$ cat config.mk
export PLATFORM = asap7
export DESIGN_NAME = safety_obi_mem_responder
export DESIGN_NICKNAME = d
export VERILOG_FILES = /design/src/rtl/safety_obi_mem_responder.sv
export SDC_FILE = /design/constraint.sdc
export NUM_CORES = 1
export LEC_CHECK = 0
export ABC_AREA = 0
export BUFFER_PORTS_ARGS = -buffer_cell BUFx2_ASAP7_75t_R
export CAP_MARGIN = 30
export CORE_MARGIN = 2
export CORE_UTILIZATION = 39
export CORNER = WC
export DETAILED_ROUTE_END_ITERATION = 12
export GPL_ROUTABILITY_DRIVEN = 0
export GPL_TIMING_DRIVEN = 0
export MAX_ROUTING_LAYER = M5
export PLACE_DENSITY = 0.92
export SYNTH_ARGS = -nofsm -noshare
export SYNTH_HDL_FRONTEND = slang
export SYNTH_SLANG_ARGS = --single-unit
export TNS_END_PERCENT = 10
$ cat constraint.sdc
# times in ps, capacitances in fF
create_clock -name clk_i -period 737 [get_ports clk_i]
set_input_delay 36.85 -clock clk_i [delete_from_list [all_inputs] [get_ports clk_i]]
set_output_delay 36.85 -clock clk_i [all_outputs]
set_load 1 [all_outputs]
$ cat src/rtl/safety_obi_mem_responder.sv
// OBI responder in front of a single-port SRAM: window/alignment decode, in-order
// responses after a fixed read latency, error responses for accesses that must not reach the SRAM.
`timescale 1ns/1ps
module safety_obi_mem_responder #(
   parameter logic [31:0] BaseAddr       = 32'h0000_0000,
   parameter int unsigned NumWords       = 4096,
   parameter int unsigned MemLatency     = 1,
   parameter int unsigned MaxOutstanding = 2,
   parameter logic [31:0] ErrVal         = 32'hBADCAB1E,
   localparam int unsigned AW            = (NumWords > 1) ? $clog2(NumWords) : 1
) (
   input  logic          clk_i,
   input  logic          rst_i,
   input  logic          req_i,
   output logic          gnt_o,
   input  logic [31:0]   addr_i,
   input  logic          we_i,
   input  logic [3:0]    be_i,
   input  logic [31:0]   wdata_i,
   output logic          rvalid_o,
   output logic [31:0]   rdata_o,
   output logic          err_o,
   output logic          sram_req_o,
   input  logic          sram_gnt_i,
   output logic          sram_we_o,
   output logic [3:0]    sram_be_o,
   output logic [AW-1:0] sram_addr_o,
   output logic [31:0]   sram_wdata_o,
   input  logic [31:0]   sram_rdata_i,
   output logic [15:0]   err_count_o
);
   localparam int unsigned CW    = $clog2(MaxOutstanding + 1);
   localparam logic [32:0] WinLo = {1'b0, BaseAddr};
   localparam logic [32:0] WinHi = WinLo + (33'(NumWords) * 33'd4);

   logic [MemLatency-1:0] r_vld;
   logic [MemLatency-1:0] r_err;
   logic [MemLatency-1:0] r_we;
   logic [CW-1:0]         r_outst;
   logic [15:0]           r_errcnt;

   logic        w_in_range;
   logic        w_bad;
   logic        w_rsp_vld;
   logic        w_slot;
   logic        w_gnt;

   // 33-bit compare keeps a window that ends at 4 GiB from wrapping to zero
   assign w_in_range = ({1'b0, addr_i} >= WinLo) && ({1'b0, addr_i} < WinHi);
   assign w_bad      = !w_in_range || (addr_i[1:0] != 2'b00) || (be_i == 4'h0);
   assign w_rsp_vld  = r_vld[MemLatency-1] && !rst_i;
   assign w_slot     = (r_outst < CW'(MaxOutstanding)) || w_rsp_vld;
   assign w_gnt      = req_i && !rst_i && w_slot && (w_bad || sram_gnt_i);

   assign gnt_o        = w_gnt;
   assign sram_req_o   = w_gnt && !w_bad;
   assign sram_we_o    = we_i;
   assign sram_be_o    = be_i;
   assign sram_wdata_o = wdata_i;
   assign sram_addr_o  = AW'((addr_i - BaseAddr) >> 2);

   assign rvalid_o    = w_rsp_vld;
   assign err_o       = w_rsp_vld && r_err[MemLatency-1];
   assign err_count_o = r_errcnt;

   always_comb begin
      rdata_o = 32'h0;
      if (w_rsp_vld) begin
         if (r_err[MemLatency-1])     rdata_o = ErrVal;
         else if (!r_we[MemLatency-1]) rdata_o = sram_rdata_i;
      end
   end

   // response pipeline tracks each grant so responses leave in grant order
   always_ff @(posedge clk_i) begin
      if (rst_i) begin
         r_vld <= '0;
         r_err <= '0;
         r_we  <= '0;
      end else begin
         r_vld[0] <= w_gnt;
         r_err[0] <= w_bad;
         r_we[0]  <= we_i;
         for (int i = 1; i < MemLatency; i++) begin
            r_vld[i] <= r_vld[i-1];
            r_err[i] <= r_err[i-1];
            r_we[i]  <= r_we[i-1];
         end
      end
   end

   always_ff @(posedge clk_i) begin
      if (rst_i) begin
         r_outst <= '0;
      end else begin
         case ({w_gnt, w_rsp_vld})
            2'b10:   r_outst <= r_outst + CW'(1);
            2'b01:   r_outst <= r_outst - CW'(1);
            default: r_outst <= r_outst;
         endcase
      end
   end

   always_ff @(posedge clk_i) begin
      if (rst_i)
         r_errcnt <= 16'h0;
      else if (err_o && (r_errcnt != 16'hFFFF))
         r_errcnt <= r_errcnt + 16'h1;
   end

`ifndef SYNTHESIS
   a_req_stable: assert property (@(posedge clk_i) disable iff (rst_i)
      (req_i && !gnt_o) |=> (req_i && $stable(addr_i) && $stable(we_i) &&
                             $stable(be_i) && $stable(wdata_i)));
   a_outst_max: assert property (@(posedge clk_i) r_outst <= CW'(MaxOutstanding));
   a_outst_underflow: assert property (@(posedge clk_i) disable iff (rst_i)
      rvalid_o |-> (r_outst != '0));
`endif

endmodule
$ cat asap7_excerpts/config.mk
# From asap7/config.mk (excerpt)
# A value set with ?= is a default, which the design's own settings replace.
export DONT_USE_CELLS          = *x1p*_ASAP7* *xp*_ASAP7*
export DONT_USE_CELLS          += SDF* ICG*
export PLACE_DENSITY ?= 0.60
export MIN_ROUTING_LAYER       ?= M2
export MIN_CLK_ROUTING_LAYER   ?= M4
export MAX_ROUTING_LAYER       ?= M7
$ cat asap7_excerpts/tech.lef
# From asap7/lef/asap7_tech_1x_201209.lef (excerpt)
LAYER M2
  TYPE ROUTING ;
  DIRECTION HORIZONTAL ;
  WIDTH 0.018 ;
  PITCH 0.045 0.036 ;
END M2
LAYER M3
  TYPE ROUTING ;
  DIRECTION VERTICAL ;
  PITCH 0.036 ;
  WIDTH 0.018 ;
END M3
LAYER M4
  TYPE ROUTING ;
  DIRECTION HORIZONTAL ;
  PITCH 0.048 ;
  WIDTH 0.024 ;
END M4
LAYER M5
  TYPE ROUTING ;
  DIRECTION VERTICAL ;
  PITCH 0.048 ;
  WIDTH 0.024 ;
END M5
LAYER M6
  TYPE ROUTING ;
  DIRECTION HORIZONTAL ;
  PITCH 0.064 ;
  WIDTH 0.032 ;
END M6
LAYER M7
  TYPE ROUTING ;
  DIRECTION VERTICAL ;
  PITCH 0.064 ;
  WIDTH 0.032 ;
  TYPE ROUTING ;
  DIRECTION VERTICAL ;
END M7
# From asap7/lef/asap7sc7p5t_28_R_1x_220121a.lef (excerpt)
SITE asap7sc7p5t
  CLASS CORE ;
  SIZE 0.054 BY 0.270 ;
END asap7sc7p5t
$ cat asap7_excerpts/setRC.tcl
# From asap7/setRC.tcl (excerpt)
# kohm/um and fF/um, for estimates until the routed wires are extracted.
set_layer_rc -layer M2 -resistance 4.62311E-02 -capacitance 1.84542E-01
set_layer_rc -layer M3 -resistance 3.63251E-02 -capacitance 1.53955E-01
set_layer_rc -layer M4 -resistance 2.03083E-02 -capacitance 1.89434E-01
set_layer_rc -layer M5 -resistance 1.93005E-02 -capacitance 1.71593E-01
set_layer_rc -layer M6 -resistance 1.18619E-02 -capacitance 1.76146E-01
set_layer_rc -layer M7 -resistance 1.25311E-02 -capacitance 1.47030E-01
set_wire_rc -signal -resistance 3.23151E-02 -capacitance 1.73323E-01
set_wire_rc -clock -resistance 5.13971E-02 -capacitance 1.44549E-01
$ cat asap7_excerpts/cells.lib
/* Excerpt of the cell library that the flow read, with its values unchanged. It holds, for a
   selection of cell families, the type with the most instances after synthesis of run 1. Some cells
   of the worst setup path after synthesis of run 1 are included. Some of that path's arcs have
   their delay table, in full. Further tables are examples, with their first few index points only.
   All files have the units and conditions of the first. Other cells, attributes and tables are
   omitted. */
/* asap7/lib/NLDM/asap7sc7p5t_INVBUF_RVT_SS_nldm_220122.lib.gz */
library (asap7sc7p5t_INVBUF_RVT_SS_nldm_211120) {
  delay_model : table_lookup;
  capacitive_load_unit (1,ff);
  leakage_power_unit : "1pW";
  time_unit : "1ps";
  voltage_unit : "1V";
  nom_temperature : 100;
  nom_voltage : 0.63;
  operating_conditions (PVT_0P63V_100C) {
    process : 1;
    temperature : 100;
    voltage : 0.63;
  }
  lu_table_template (delay_template_7x7_x1) {
    variable_1 : input_net_transition;
    variable_2 : total_output_net_capacitance;
  }
  power_lut_template (power_template_7x7_x1) {
    variable_1 : input_transition_time;
    variable_2 : total_output_net_capacitance;
  }
  cell (BUFx2_ASAP7_75t_R) {
    area : 0.0729;
    leakage_power () {
      value : 1885.9;
    }
    pin (Y) {
      direction : output;
      function : "A";
      internal_power () {
        related_pin : "A";
        rise_power (power_template_7x7_x1) {
          index_1 ("5, 10");
          index_2 ("1.44, 2.88, 5.76");
          values ( \
            "0.136934, 0.143171, 0.148052", \
            "0.135041, 0.141069, 0.146002" \
          );
        }
      }
    }
    pin (A) {
      direction : input;
      capacitance : 0.5065;
    }
  }
  cell (INVx2_ASAP7_75t_R) {
    area : 0.05832;
    pin (Y) {
      direction : output;
      function : "!A";
      timing () {
        related_pin : "A";
        timing_sense : negative_unate;
        timing_type : combinational;
        cell_rise (delay_template_7x7_x1) {
          index_1 ("5, 10, 20, 40, 80, 160, 320");
          index_2 ("1.44, 2.88, 5.76, 11.52, 23.04, 46.08, 92.16");
          values ( \
            "9.24584, 13.9292, 23.2217, 41.7422, 78.5059, 152.194, 299.513", \
            "10.9434, 15.7006, 24.985, 43.476, 80.2601, 153.899, 301.223", \
            "14.43, 19.3887, 28.6687, 47.0249, 83.9176, 157.628, 304.745", \
            "19.1038, 26.0429, 36.1645, 54.5015, 91.3986, 164.954, 312.827", \
            "25.2373, 34.8508, 49.1032, 69.9361, 106.631, 179.957, 326.987", \
            "33.0349, 46.119, 65.9546, 95.3076, 137.415, 210.504, 357.275", \
            "42.7588, 60.8245, 88.3944, 128.872, 187.182, 271.311, 419" \
          );
        }
      }
    }
    pin (A) {
      direction : input;
      capacitance : 1.10936;
    }
  }
}
/* asap7/lib/NLDM/asap7sc7p5t_SEQ_RVT_SS_nldm_220123.lib */
library (asap7sc7p5t_SEQ_RVT_SS_nldm_220123) {
  power_lut_template (passive_power_template_7x1) {
    variable_1 : input_transition_time;
  }
  cell (DFFHQNx1_ASAP7_75t_R) {
    area : 0.2916;
    leakage_power () {
      value : 3148.24;
    }
    pin (QN) {
      direction : output;
      function : "IQN";
    }
    pin (CLK) {
      direction : input;
      capacitance : 0.446638;
      internal_power () {
        when : "(!D * !QN)";
        fall_power (passive_power_template_7x1) {
          index_1 ("5, 10, 20");
          values ( \
            "0.451302, 0.449199, 0.445102" \
          );
        }
      }
    }
    pin (D) {
      direction : input;
      capacitance : 0.524726;
    }
    ff (IQN,IQNN) {
      clocked_on : "CLK";
      next_state : "!D";
    }
  }
}
/* asap7/lib/NLDM/asap7sc7p5t_SIMPLE_RVT_SS_nldm_211120.lib.gz */
library (asap7sc7p5t_SIMPLE_RVT_SS_nldm_211120) {
  lu_table_template (delay_template_7x7_x1) {
    variable_1 : input_net_transition;
    variable_2 : total_output_net_capacitance;
  }
  cell (AND3x1_ASAP7_75t_R) {
    area : 0.08748;
    leakage_power () {
      value : 1507.8;
    }
    pin (Y) {
      direction : output;
      function : "(A * B * C)";
    }
    pin (A) {
      direction : input;
      capacitance : 0.548668;
    }
    pin (B) {
      direction : input;
      capacitance : 0.511133;
    }
    pin (C) {
      direction : input;
      capacitance : 0.510343;
    }
  }
  cell (OR4x2_ASAP7_75t_R) {
    area : 0.11664;
    pin (Y) {
      direction : output;
      function : "(A) + (B) + (C) + (D)";
      timing () {
        related_pin : "C";
        timing_sense : positive_unate;
        timing_type : combinational;
        cell_fall (delay_template_7x7_x1) {
          index_1 ("5, 10, 20, 40, 80, 160, 320");
          index_2 ("1.44, 2.88, 5.76, 11.52, 23.04, 46.08, 92.16");
          values ( \
            "69.5025, 76.8381, 88.2676, 106.564, 137.663, 194.992, 307.082", \
            "70.5827, 77.8912, 89.338, 107.65, 138.766, 196.107, 308.169", \
            "72.4896, 79.7931, 91.2368, 109.485, 140.666, 197.988, 310.077", \
            "75.8682, 83.1875, 94.6419, 112.905, 144.061, 201.405, 313.469", \
            "82.721, 90.0424, 101.42, 119.74, 150.891, 208.241, 320.315", \
            "93.3245, 100.982, 112.863, 131.636, 163.093, 220.429, 332.443", \
            "110.249, 118.31, 130.749, 150.206, 182.476, 241.054, 352.937" \
          );
        }
      }
    }
    pin (A) {
      direction : input;
      capacitance : 0.552405;
    }
    pin (B) {
      direction : input;
      capacitance : 0.507768;
    }
    pin (C) {
      direction : input;
      capacitance : 0.505396;
    }
    pin (D) {
      direction : input;
      capacitance : 0.523285;
    }
  }
}
## The excerpt's cells in the synthesized netlist of run 1

Cells by type:

| cell | count | area (sq um) |
|---|---|---|
| BUFx2 | 57 | 4.155 |
| DFFHQNx1 | 21 | 6.124 |
| AND3x1 | 21 | 1.837 |
| OR4x2 | 5 | 0.583 |
| INVx2 | 1 | 0.058 |
| other types (20) | 111 | 10.177 |
| all cells | 216 | 22.934 |

## Slew, load and delay along the worst setup path after synthesis of run 1

No wires, ideal clock.

| launch | value |
|---|---|
| path type | register -> register |
| launch clock arrival | 0.0 ps |

Arc by arc:

| cell | arc | edge in and out | input transition (ps) | fanout | load (fF) | cell delay (ps) | output arrival (ps) |
|---|---|---|---|---|---|---|---|
| DFFHQNx1 | CLK->QN | rise->fall | 0.0 | 6 | 3.59 | 93.2 | 93.2 |
| OR4x2 | A->Y | fall->fall | 61.6 | 5 | 2.99 | 84.4 | 177.6 |
| OR4x1 | D->Y | fall->fall | 36.8 | 6 | 3.54 | 82.6 | 260.3 |
| OR4x2 | C->Y | fall->fall | 51.0 | 6 | 3.87 | 89.0 | 349.3 |
| OA21x2 | A2->Y | fall->fall | 41.4 | 1 | 0.51 | 43.4 | 392.7 |
| OR3x1 | C->Y | fall->fall | 13.5 | 1 | 1.11 | 48.0 | 440.7 |
| INVx2 | A->Y | fall->rise | 22.8 | 1 | 0.52 | 11.8 | 452.4 |

| end of the path | value |
|---|---|
| arrival | 452.4 ps |
| required time | 709.3 ps |
| slack | 256.9 ps |

==> results of run 1 <==
==> flip-flops by register name, indices dropped and copies added, names as in the netlist <==
name,count
err_count_o,16
r_we,1
r_err,1
r_outst,2
r_vld,1
==> per-stage QoR <==
step	instance area (um2)	hold WS, ps	total power, uW	cells	worst slack (ps)
5_1_grt	36.7	13.0	64.3	437	213
4_1_cts	36.6	0.469	62.2	436	227
3_5_place_dp	36.2	61.6	50.8	430	239
6_report	36.7	18.8	61.8	437	224
2_1_floorplan	22.9	46.5	39.6	216	257
3_3_place_gp	36.2	61.5	50.4	430	240
==> per-layer routing <==
layer / up-vias / share of wire, %
M5: 0 / 17
M1: 1004 / -
M3: 245 / 42
M7: - / 0
M2: 1159 / 28
M6: 0 / 0
M4: 132 / 13
==> worst paths after layout <==
| check | to |
|---|---|
| worst max register to register | err_count_o[12] |
| worst max-delay path | err_count_o[12] |
| worst min-delay path | r_we |
| worst min register to register | err_count_o[15] |
==> synth_stat cells <==
master | n | area (um2)
NAND2x1_ASAP7_75t_R | 5 | 0.437
AO21x1_ASAP7_75t_R | 20 | 1.75
OR2x2_ASAP7_75t_R | 4 | 0.350
OR3x1_ASAP7_75t_R | 11 | 0.962
DFFHQNx1_ASAP7_75t_R | 21 | 6.12
XNOR2x1_ASAP7_75t_R | 2 | 0.350
AOI211x1_ASAP7_75t_R | 1 | 0.175
AND3x1_ASAP7_75t_R | 21 | 1.84
BUFx4f_ASAP7_75t_R | 1 | 0.117
INVx2_ASAP7_75t_R | 1 | 0.0583
OA21x2_ASAP7_75t_R | 1 | 0.102
XNOR2x2_ASAP7_75t_R | 6 | 0.962
OR5x2_ASAP7_75t_R | 1 | 0.131
NOR3x1_ASAP7_75t_R | 1 | 0.160
OR5x1_ASAP7_75t_R | 2 | 0.233
AND2x2_ASAP7_75t_R | 11 | 0.962
OR4x1_ASAP7_75t_R | 8 | 0.816
NOR2x1_ASAP7_75t_R | 6 | 0.525
AOI21x1_ASAP7_75t_R | 2 | 0.233
BUFx2_ASAP7_75t_R | 57 | 4.16
OA211x2_ASAP7_75t_R | 2 | 0.233
AND4x1_ASAP7_75t_R | 1 | 0.102
OAI21x1_ASAP7_75t_R | 6 | 0.700
OR4x2_ASAP7_75t_R | 5 | 0.583
INVx1_ASAP7_75t_R | 20 | 0.875
==> area by class of cell <==
cell class | instances | share of cell area [%]
inverters | 21 | 2.54
flip-flops and latches | 21 | 16.7
clock buffers | 4 | 0.795
repair buffers | 163 | 32.4
multi-input cells | 116 | 31.6
well taps | 54 | 4.29
plain buffers | 58 | 11.6
==> worst min-delay path, cell delays in order <==
cell	delay [ps]
BUFx2_ASAP7_75t_R	23
BUFx2_ASAP7_75t_R	28
AND2x2_ASAP7_75t_R	28
==> report_power, final <==
| group | leakage, uW | total [uW] | switching (uW) | internal [uW] |
|---|---|---|---|---|
| sequential | 0.0545 | 28.0 | 0.683 | 27.2 |
| clock | 0.00377 | 12.2 | 7.87 | 4.31 |
| combinational | 0.461 | 21.7 | 7.85 | 13.4 |
| total | 0.519 | 61.8 | 16.4 | 44.9 |
==> kinds of logic after synthesis <==
group / synth area share (%)
DFF: 26.7
buffers and inverters: 22.7
and+or+nand+nor: 31.0
AOI/OAI and AO/OA: 13.9
xor gates and xnor gates: 5.72
==> cells in the final DEF, fill, tap and decap left out, types with 6 or more instances in the layout <==
cell,n
BUFx2_ASAP7_75t_R,224
NOR2x1_ASAP7_75t_R,6
OR3x1_ASAP7_75t_R,11
OAI21x1_ASAP7_75t_R,6
DFFHQNx1_ASAP7_75t_R,21
AND3x1_ASAP7_75t_R,21
XNOR2x2_ASAP7_75t_R,6
AO21x1_ASAP7_75t_R,20
INVx1_ASAP7_75t_R,20
OR4x1_ASAP7_75t_R,8
AND2x2_ASAP7_75t_R,11
==> impl_metrics.toml, run 1 <==
[status]
status = "completed"

[drt]
detail_route.vias_per_cell = 5.81
wirelength_um = 977
detailroute.via_count = 2540
m4RoutedLength_um = 131
drt-wirelength-per-cell_um = 2.24
postRouteAntennaNets = 0
route.m3.wl_um = 406
first_iter_violations = 34
drc = 0
wl_m2_um = 275
initial_drt_pass_iterations = 4

[timing]
finalCriticalPeriod_ps = 513
grt_setup_unrepaired = "false"
hold_viol_final = 0
timing_worst_slew_pin_value_ps = 112
report.final.setup_viol = 0
timing.max_slew.rel_slack_pct = 65.1
achievable-frequency_ghz = 1.95
timing.final.crit_share_pct = 69.7
final-max-slew-violation-count = 0
totalNegativeSetupSlack_ps = 0
fin_worst_skew_ps = 7.53

[yosys]
synth-seq-cells = 21
netlist_area_um2 = 22.9
ys_seq_area_share_pct = 26.7
post_synth.cell_area_avg_um2 = 0.106
synthesis.yosys.warnings = 1
synth.net_count = 321
syn-instance-count = 216
synth_cell_types = 25

[power_and_ir_drop]
power.leakage_uw = 0.519
vdd_drop_max_uv = 605
total_power_divided_by_cell_area_mw_per_mm2 = 1690

[global_route]
first_global_vias = 2609
grt_usage_pct = 10.5
total_congestion_overflow = 0
groute.layer.m2.usage_pct = 12.9
globalRoutem3Util_pct = 15.5
grt-busiest-layer = "M3"
grt_util_m4_pct = 4.49
global_route_wire_length_before_repair_um = 1380
maximum_number_of_pins_on_one_net_before_global_route_repair = 12

[clock_tree]
cts.reportedPaths.clkPinSlew_ps = 57
source_to_sink_clock_delay_at_the_later_pin_of_the_worst_skew_pair_ps = 70
number_of_post_cts_setup_repair_buffers = 0
clock_path_buffers = 2
cts_tree = "built"
postCtsHoldBufs = 2
root_buffer = "BUFx2_ASAP7_75t_R"
cts_resized = 0
clock_sinks = 21
cts-buffers-inserted = 3
htree_num_levels = 1

[worst_setup_path]
worst-endpoint-arrival_ps = 563
timing.critical_path.depth = 6
cp.buffers_inverters = 1
timing.critical_path.max_delay_family = "simple AND/OR/NAND/NOR gates"
critical_path.max_stage_delay_ps = 116
cp_data_required_time_ps = 787
reg2reg_setup_slack_ps = 224
timing_worst_setup_path_type = "flop to flop"
timing.critical_path.fanout_max = 6
critical-path-top-cell-by-count = "OR4x2_ASAP7_75t_R"
crit_path_top_delay_cell = "DFFHQNx1_ASAP7_75t_R"
startpoint = "err_count_o[0]"
endpoint_class_of_the_critical_path = "flop"
cp_cell_sequence = "OR4x2 > OR4x1 > OR4x2 > OA21x2 > OR3x1 > INVx2"
worstSetupStartpointType = "flop"
reg2reg_depth = 6
reg2reg_from = "err_count_o[0]"

[final_layout]
fraction_of_final_layout_cells_sized_beyond_drive_strength_1_pct = 66.8
post-route-util_pct = 66.1
antenna-diode-count = 0
area.growth.synth_to_final_pct = 60.0
filler_cell_count = 317
final_net_count = 489
multi_input_area_um2 = 11.6
layout.area.seq_um2 = 6.12

[floorplanning]
placeableCoreArea_um2 = 55.5
initial_core_util_pct = 41.3
num_rows = 27
top_level_ports = 206
die-width_um = 11.7
dieArea_um2 = 136
die_h_um = 11.7

[run]
cap_violations = 0

[hold_path]
hp-start = "we_i"
worst_hold_path.num_cells = 3
hold_class = "primary input to flop"

[placed_design]
dp_hpwl_um = 891
numPortBuffers = 160
(Power assumes the default switching activity.)
==> run 2: changes to the inputs <==
--- a/config.mk
+++ b/config.mk
@@ -9,13 +9,13 @@
 export BUFFER_PORTS_ARGS = -buffer_cell BUFx2_ASAP7_75t_R
 export CAP_MARGIN = 30
 export CORE_MARGIN = 2
-export CORE_UTILIZATION = 39
+export CORE_UTILIZATION = 33
 export CORNER = WC
 export DETAILED_ROUTE_END_ITERATION = 12
 export GPL_ROUTABILITY_DRIVEN = 0
 export GPL_TIMING_DRIVEN = 0
 export MAX_ROUTING_LAYER = M5
-export PLACE_DENSITY = 0.92
+export PLACE_DENSITY = 0.83
 export SYNTH_ARGS = -nofsm -noshare
 export SYNTH_HDL_FRONTEND = slang
 export SYNTH_SLANG_ARGS = --single-unit
==> constraint.sdc (replaced) <==
# times in ps, capacitances in fF
create_clock -name clk_i -period 420 [get_ports clk_i]
set_input_delay 21 -clock clk_i [delete_from_list [all_inputs] [get_ports clk_i]]
set_output_delay 21 -clock clk_i [all_outputs]
set_load 1 [all_outputs]
==> run 2 against run 1 <==
  * The flow now finishes with violations (setup timing)
  * Final cell count increased by 4.1%
  * Final area grew 4.5%
  * Sequential share of layout area decreased by 0.72 points
  * Highest routed layer unchanged
==> impl_metrics.toml, run 2 (synthesis gave the netlist of run 1 again) <==
[timing]
finalCriticalPeriod_ps = 452
postLayoutSetupSlackWorst_ps = -31.6
timing.final.crit_share_pct = 108
grt_setup_unrepaired = "true"
hold_viol_final = 0
final_layout_worst_hold_slack_ps = 4.48
achievable-frequency_ghz = 2.21
timing.max_slew.rel_slack_pct = 71.6
final-max-slew-violation-count = 0
fin_worst_skew_ps = 7.46
report.final.setup_viol = 11
timing_worst_slew_pin_value_ps = 90.9

[clock_tree]
clock_sinks = 21
cts_tree = "built"
cts.reportedPaths.clkPinSlew_ps = 57
source_to_sink_clock_delay_at_the_later_pin_of_the_worst_skew_pair_ps = 70
root_buffer = "BUFx2_ASAP7_75t_R"
cts-buffers-inserted = 3
clock_path_buffers = 2
htree_num_levels = 1

[final_layout]
area.growth.synth_to_final_pct = 67.1
final_net_count = 501
layout.area.seq_um2 = 6.12
fraction_of_final_layout_cells_sized_beyond_drive_strength_1_pct = 67.8
layout.cells.most_common = "BUFx2_ASAP7_75t_R"
multi_input_area_um2 = 11.7
filler_cell_count = 368
largest_register_ff_count = 16
antenna-diode-count = 0
mostFrequentLayoutCells = "210 x BUFx2_ASAP7_75t_R, 22 x BUFx3_ASAP7_75t_R, 21 x AND3x1_ASAP7_75t_R, 21 x DFFHQNx1_ASAP7_75t_R, 20 x AO21x1_ASAP7_75t_R"

[worst_setup_path]
endpoint_class_of_the_critical_path = "flop"
reg2reg_depth = 6
cp_data_required_time_ps = 468
timing_worst_setup_path_type = "flop to flop"
worstSetupStartpointType = "flop"
timing.critical_path.fanout_max = 4
worst-endpoint-arrival_ps = 499

[drt]
route.m3.wl_um = 367
first_iter_violations = 30
postRouteAntennaNets = 0
m4RoutedLength_um = 120
drc = 0
initial_drt_pass_iterations = 2
detail_route.vias_per_cell = 5.64
top_signal_layer_used = "M5"
wirelength_um = 958
wl_m2_um = 292
drt-wirelength-per-cell_um = 2.11
detailroute.via_count = 2564

[floorplanning]
num_rows = 30
initial_core_util_pct = 34.3
dieArea_um2 = 152
die-width_um = 12.3
top_level_ports = 206
placeableCoreArea_um2 = 66.9
die_h_um = 12.3

[global_route]
global_route_wire_length_before_repair_um = 1360
maximum_number_of_pins_on_one_net_before_global_route_repair = 12
first_global_vias = 2620
total_congestion_overflow = 0
grt_usage_pct = 9.27

[run]
cap_violations = 0

[status]
status = "finished with violations"
violations_in_the_final_reports = "setup timing"

[power_and_ir_drop]
power.total_uw = 110
power.leakage_uw = 0.567
total_power_divided_by_cell_area_mw_per_mm2 = 2870
vdd_drop_max_uv = 1220

[placed_design]
dp_worst_setup_slack_ps = -76.8
numPortBuffers = 160
dp_hpwl_um = 844

[hold_path]
hold_class = "primary input to flop"
worst_hold_path.num_cells = 4
## run 2: changes by cell type in the layout (fill, tap and decap cells not counted)
cell,previous run,this run
INVx2_ASAP7_75t_R,1,2
BUFx2_ASAP7_75t_R,224,210
INVx1_ASAP7_75t_R,20,19
BUFx6f_ASAP7_75t_R,0,3
BUFx3_ASAP7_75t_R,0,22
OAI21x1_ASAP7_75t_R,6,7
## run 2: final timing paths
kind	startpoint	slack [ps]	endpoint
worst max-delay path	err_count_o[1]	-32	err_count_o[15]
worst min register to register	err_count_o[15]	82	err_count_o[15]
worst min-delay path	rst_i	4	err_count_o[12]
worst max register to register	err_count_o[1]	-32	err_count_o[15]
## run 2: per-layer routing
metal / GRT usage, % / vias to the layer above
M6: - / 0
M3: 12.6 / 247
M5: 6.69 / 0
M4: 4.05 / 132
M2: 12.3 / 1154
M7: - / -
M1: - / 1031
## run 2: through the flow
stage	area (um2)	util (%)	std cells	setup TNS, ps
6_report	38.3	57.3	455	-226
5_1_grt	38.3	57.3	455	-399
4_1_cts	37.8	56.4	453	-227
3_5_place_dp	36.3	54.3	436	-823
3_3_place_gp	36.3	54.3	436	-816
2_1_floorplan	22.9	-	216	-508
## run 2: report_power, final
part	leakage [uW]	switching, uW	total, uW	internal [uW]
sequential	0.0545	0.861	48.7	47.8
combinational	0.509	14.3	39.7	25.0
clock	0.00377	13.9	21.5	7.57
## run 2: repair_timing
action,4_1_cts,5_1_grt
gates resized for setup,4,25
endpoints found under the setup margin,36,45
hold endpoints to repair,5,1
setup buffers,9,1
pin swaps,14,7
hold buffers,3,1
cloned,1,0
## run 2: area by class of cell
type	count	area share, %
Buffer	58	11.6
Timing Repair Buffer	174	34.0
Tap cell	60	4.56
Clock buffer	4	0.761
Inverter	21	2.47
Sequential cell	21	16.0
Multi-Input combinational cell	117	30.6
## run 2: critical path, stage by stage, from the launching register on
cell and delay [ps]:
DFFHQNx1_ASAP7_75t_R 92, OR4x2_ASAP7_75t_R 82, OR4x1_ASAP7_75t_R 72, OR4x2_ASAP7_75t_R 84, BUFx6f_ASAP7_75t_R 34, OR3x1_ASAP7_75t_R 46, AOI21x1_ASAP7_75t_R 18
==> run 3: changes to the inputs <==
--- a/config.mk
+++ b/config.mk
@@ -16,6 +16,7 @@
 export GPL_TIMING_DRIVEN = 0
 export MAX_ROUTING_LAYER = M5
 export PLACE_DENSITY = 0.83
+export SETUP_SLACK_MARGIN = 50.0
 export SYNTH_ARGS = -nofsm -noshare
 export SYNTH_HDL_FRONTEND = slang
 export SYNTH_SLANG_ARGS = --single-unit
==> run 3 against run 2 <==
  * The run still ends with setup timing unresolved
  * Clock-buffer cell count unchanged
  * Critical path depth unchanged
  * Core utilization increased by 0.72 points
  * Power increased by 0.77%
  * Critical path type unchanged
  * Highest routed layer unchanged
==> impl_metrics.toml, run 3 (synthesis gave the netlist of run 1 again) <==
[status]
status = "finished with violations"
violations_in_the_final_reports = "setup timing"

[worst_setup_path]
endpoint_class_of_the_critical_path = "flop"
timing_worst_setup_path_type = "flop to flop"
reg2reg_from = "err_count_o[1]"
cp_data_required_time_ps = 468
worst-endpoint-arrival_ps = 501
startpoint = "err_count_o[1]"
worstSetupStartpointType = "flop"
timing.critical_path.fanout_max = 4

[timing]
achievable-frequency_ghz = 2.21
fin_worst_skew_ps = 7.26
finalCriticalPeriod_ps = 453
postLayoutSetupSlackWorst_ps = -32.9
hold_viol_final = 0
report.final.setup_viol = 10
timing.max_slew.rel_slack_pct = 71.6
timing.final.crit_share_pct = 108
final-max-slew-violation-count = 0
totalNegativeSetupSlack_ps = -224
grt_setup_unrepaired = "true"
timing_worst_slew_pin_value_ps = 90.8

[hold_path]
hp-start = "rst_i"
hold_class = "primary input to flop"

[clock_tree]
htree_num_levels = 1
source_to_sink_clock_delay_at_the_later_pin_of_the_worst_skew_pair_ps = 70
clock_path_buffers = 2
cts.reportedPaths.clkPinSlew_ps = 57
root_buffer = "BUFx2_ASAP7_75t_R"
cts_tree = "built"
clock_sinks = 21
cts-buffers-inserted = 3

[final_layout]
post_layout_nonfiller_instances = 456
area.growth.synth_to_final_pct = 69.2
layout.cells.most_common = "BUFx2_ASAP7_75t_R"
largest_register_ff_count = 16
multi_input_area_um2 = 11.8
final_net_count = 502
mostFrequentLayoutCells = "204 x BUFx2_ASAP7_75t_R, 26 x BUFx3_ASAP7_75t_R, 21 x AND3x1_ASAP7_75t_R, 21 x DFFHQNx1_ASAP7_75t_R, 20 x AO21x1_ASAP7_75t_R"
fraction_of_final_layout_cells_sized_beyond_drive_strength_1_pct = 68.2
layout.area.seq_um2 = 6.12
filler_cell_count = 375
post-route-util_pct = 58.0
antenna-diode-count = 0

[drt]
detail_route.vias_per_cell = 5.62
detailroute.via_count = 2564
drc = 0
postRouteAntennaNets = 0
first_iter_violations = 24
m4RoutedLength_um = 124
initial_drt_pass_iterations = 3
wirelength_um = 972
drt-wirelength-per-cell_um = 2.13
route.m3.wl_um = 378
wl_m2_um = 288

[floorplanning]
initial_core_util_pct = 34.3
top_level_ports = 206
die_h_um = 12.3
placeableCoreArea_um2 = 66.9
num_rows = 30
dieArea_um2 = 152
die-width_um = 12.3

[global_route]
grt_usage_pct = 9.48
maximum_number_of_pins_on_one_net_before_global_route_repair = 12
first_global_vias = 2661
total_congestion_overflow = 0
global_route_wire_length_before_repair_um = 1390

[placed_design]
place_inst = 436
dp_hpwl_um = 844
numPortBuffers = 160
dp_worst_setup_slack_ps = -76.8

[power_and_ir_drop]
total_power_divided_by_cell_area_mw_per_mm2 = 2850
vdd_drop_max_uv = 1240
power.leakage_uw = 0.587

[run]
cap_violations = 0
## run 3: changes by cell type in the layout (fill, tap and decap cells not counted)
cell                previous run  this run
AND2x4_ASAP7_75t_R             0         2
BUFx3_ASAP7_75t_R             22        26
INVx2_ASAP7_75t_R              2         3
AND2x2_ASAP7_75t_R            11         9
INVx1_ASAP7_75t_R             19        18
BUFx6f_ASAP7_75t_R             3         6
BUFx2_ASAP7_75t_R            210       204
## run 3: final timing paths
kind	slack, ps	cells past startpoint	end
worst max-delay path	-33	6	err_count_o[15]
worst min-delay path	4	4	err_count_o[12]
worst max register to register	-33	6	err_count_o[15]
worst min register to register	83	1	err_count_o[15]
## run 3: area by class of cell
| cell class | count | area share, % |
|---|---|---|
| Buffer | 58 | 11.8 |
| Clock buffer | 4 | 0.751 |
| Inverter | 21 | 2.48 |
| Multi-Input combinational cell | 117 | 30.5 |
| Sequential cell | 21 | 15.8 |
| Tap cell | 60 | 4.51 |
| Timing Repair Buffer | 175 | 34.2 |
## run 3: timing repair
item,CTS,global route
setup buffers,10,1
endpoints found under the setup margin,47,49
hold endpoints to repair,5,1
hold buffers,3,1
resized for setup,38,7
pin swaps,16,5
cloned,1,0
## run 3: worst max-delay path, stage by stage (launching register included)
cell	delay, ps
DFFHQNx1_ASAP7_75t_R	92
OR4x2_ASAP7_75t_R	82
OR4x1_ASAP7_75t_R	73
OR4x2_ASAP7_75t_R	84
BUFx6f_ASAP7_75t_R	34
OR3x1_ASAP7_75t_R	46
AOI21x1_ASAP7_75t_R	18
## run 3: through the flow
stage	instance area, um2	hold WS [ps]	power, uW
6_report	38.8	4.17	111
5_1_grt	38.8	4.31	115
4_1_cts	38.5	0.810	111
3_5_place_dp	36.3	46.6	88.6
3_3_place_gp	36.3	46.1	88.3
2_1_floorplan	22.9	30.6	69.3
## run 3: power breakdown
part / switching, uW / internal [uW]
sequential: 0.884 / 47.8
clock: 13.9 / 7.57
combinational: 14.5 / 25.6
total: 29.3 / 80.9
## run 3: layer usage
layer / vias up / part of all wire, % / global-route usage [%]
M1: 1033 / - / -
M5: 0 / 19 / 6.79
M4: 132 / 13 / 4.08
M6: 0 / 0 / -
M7: - / 0 / -
M3: 245 / 39 / 13.0
M2: 1154 / 30 / 12.4
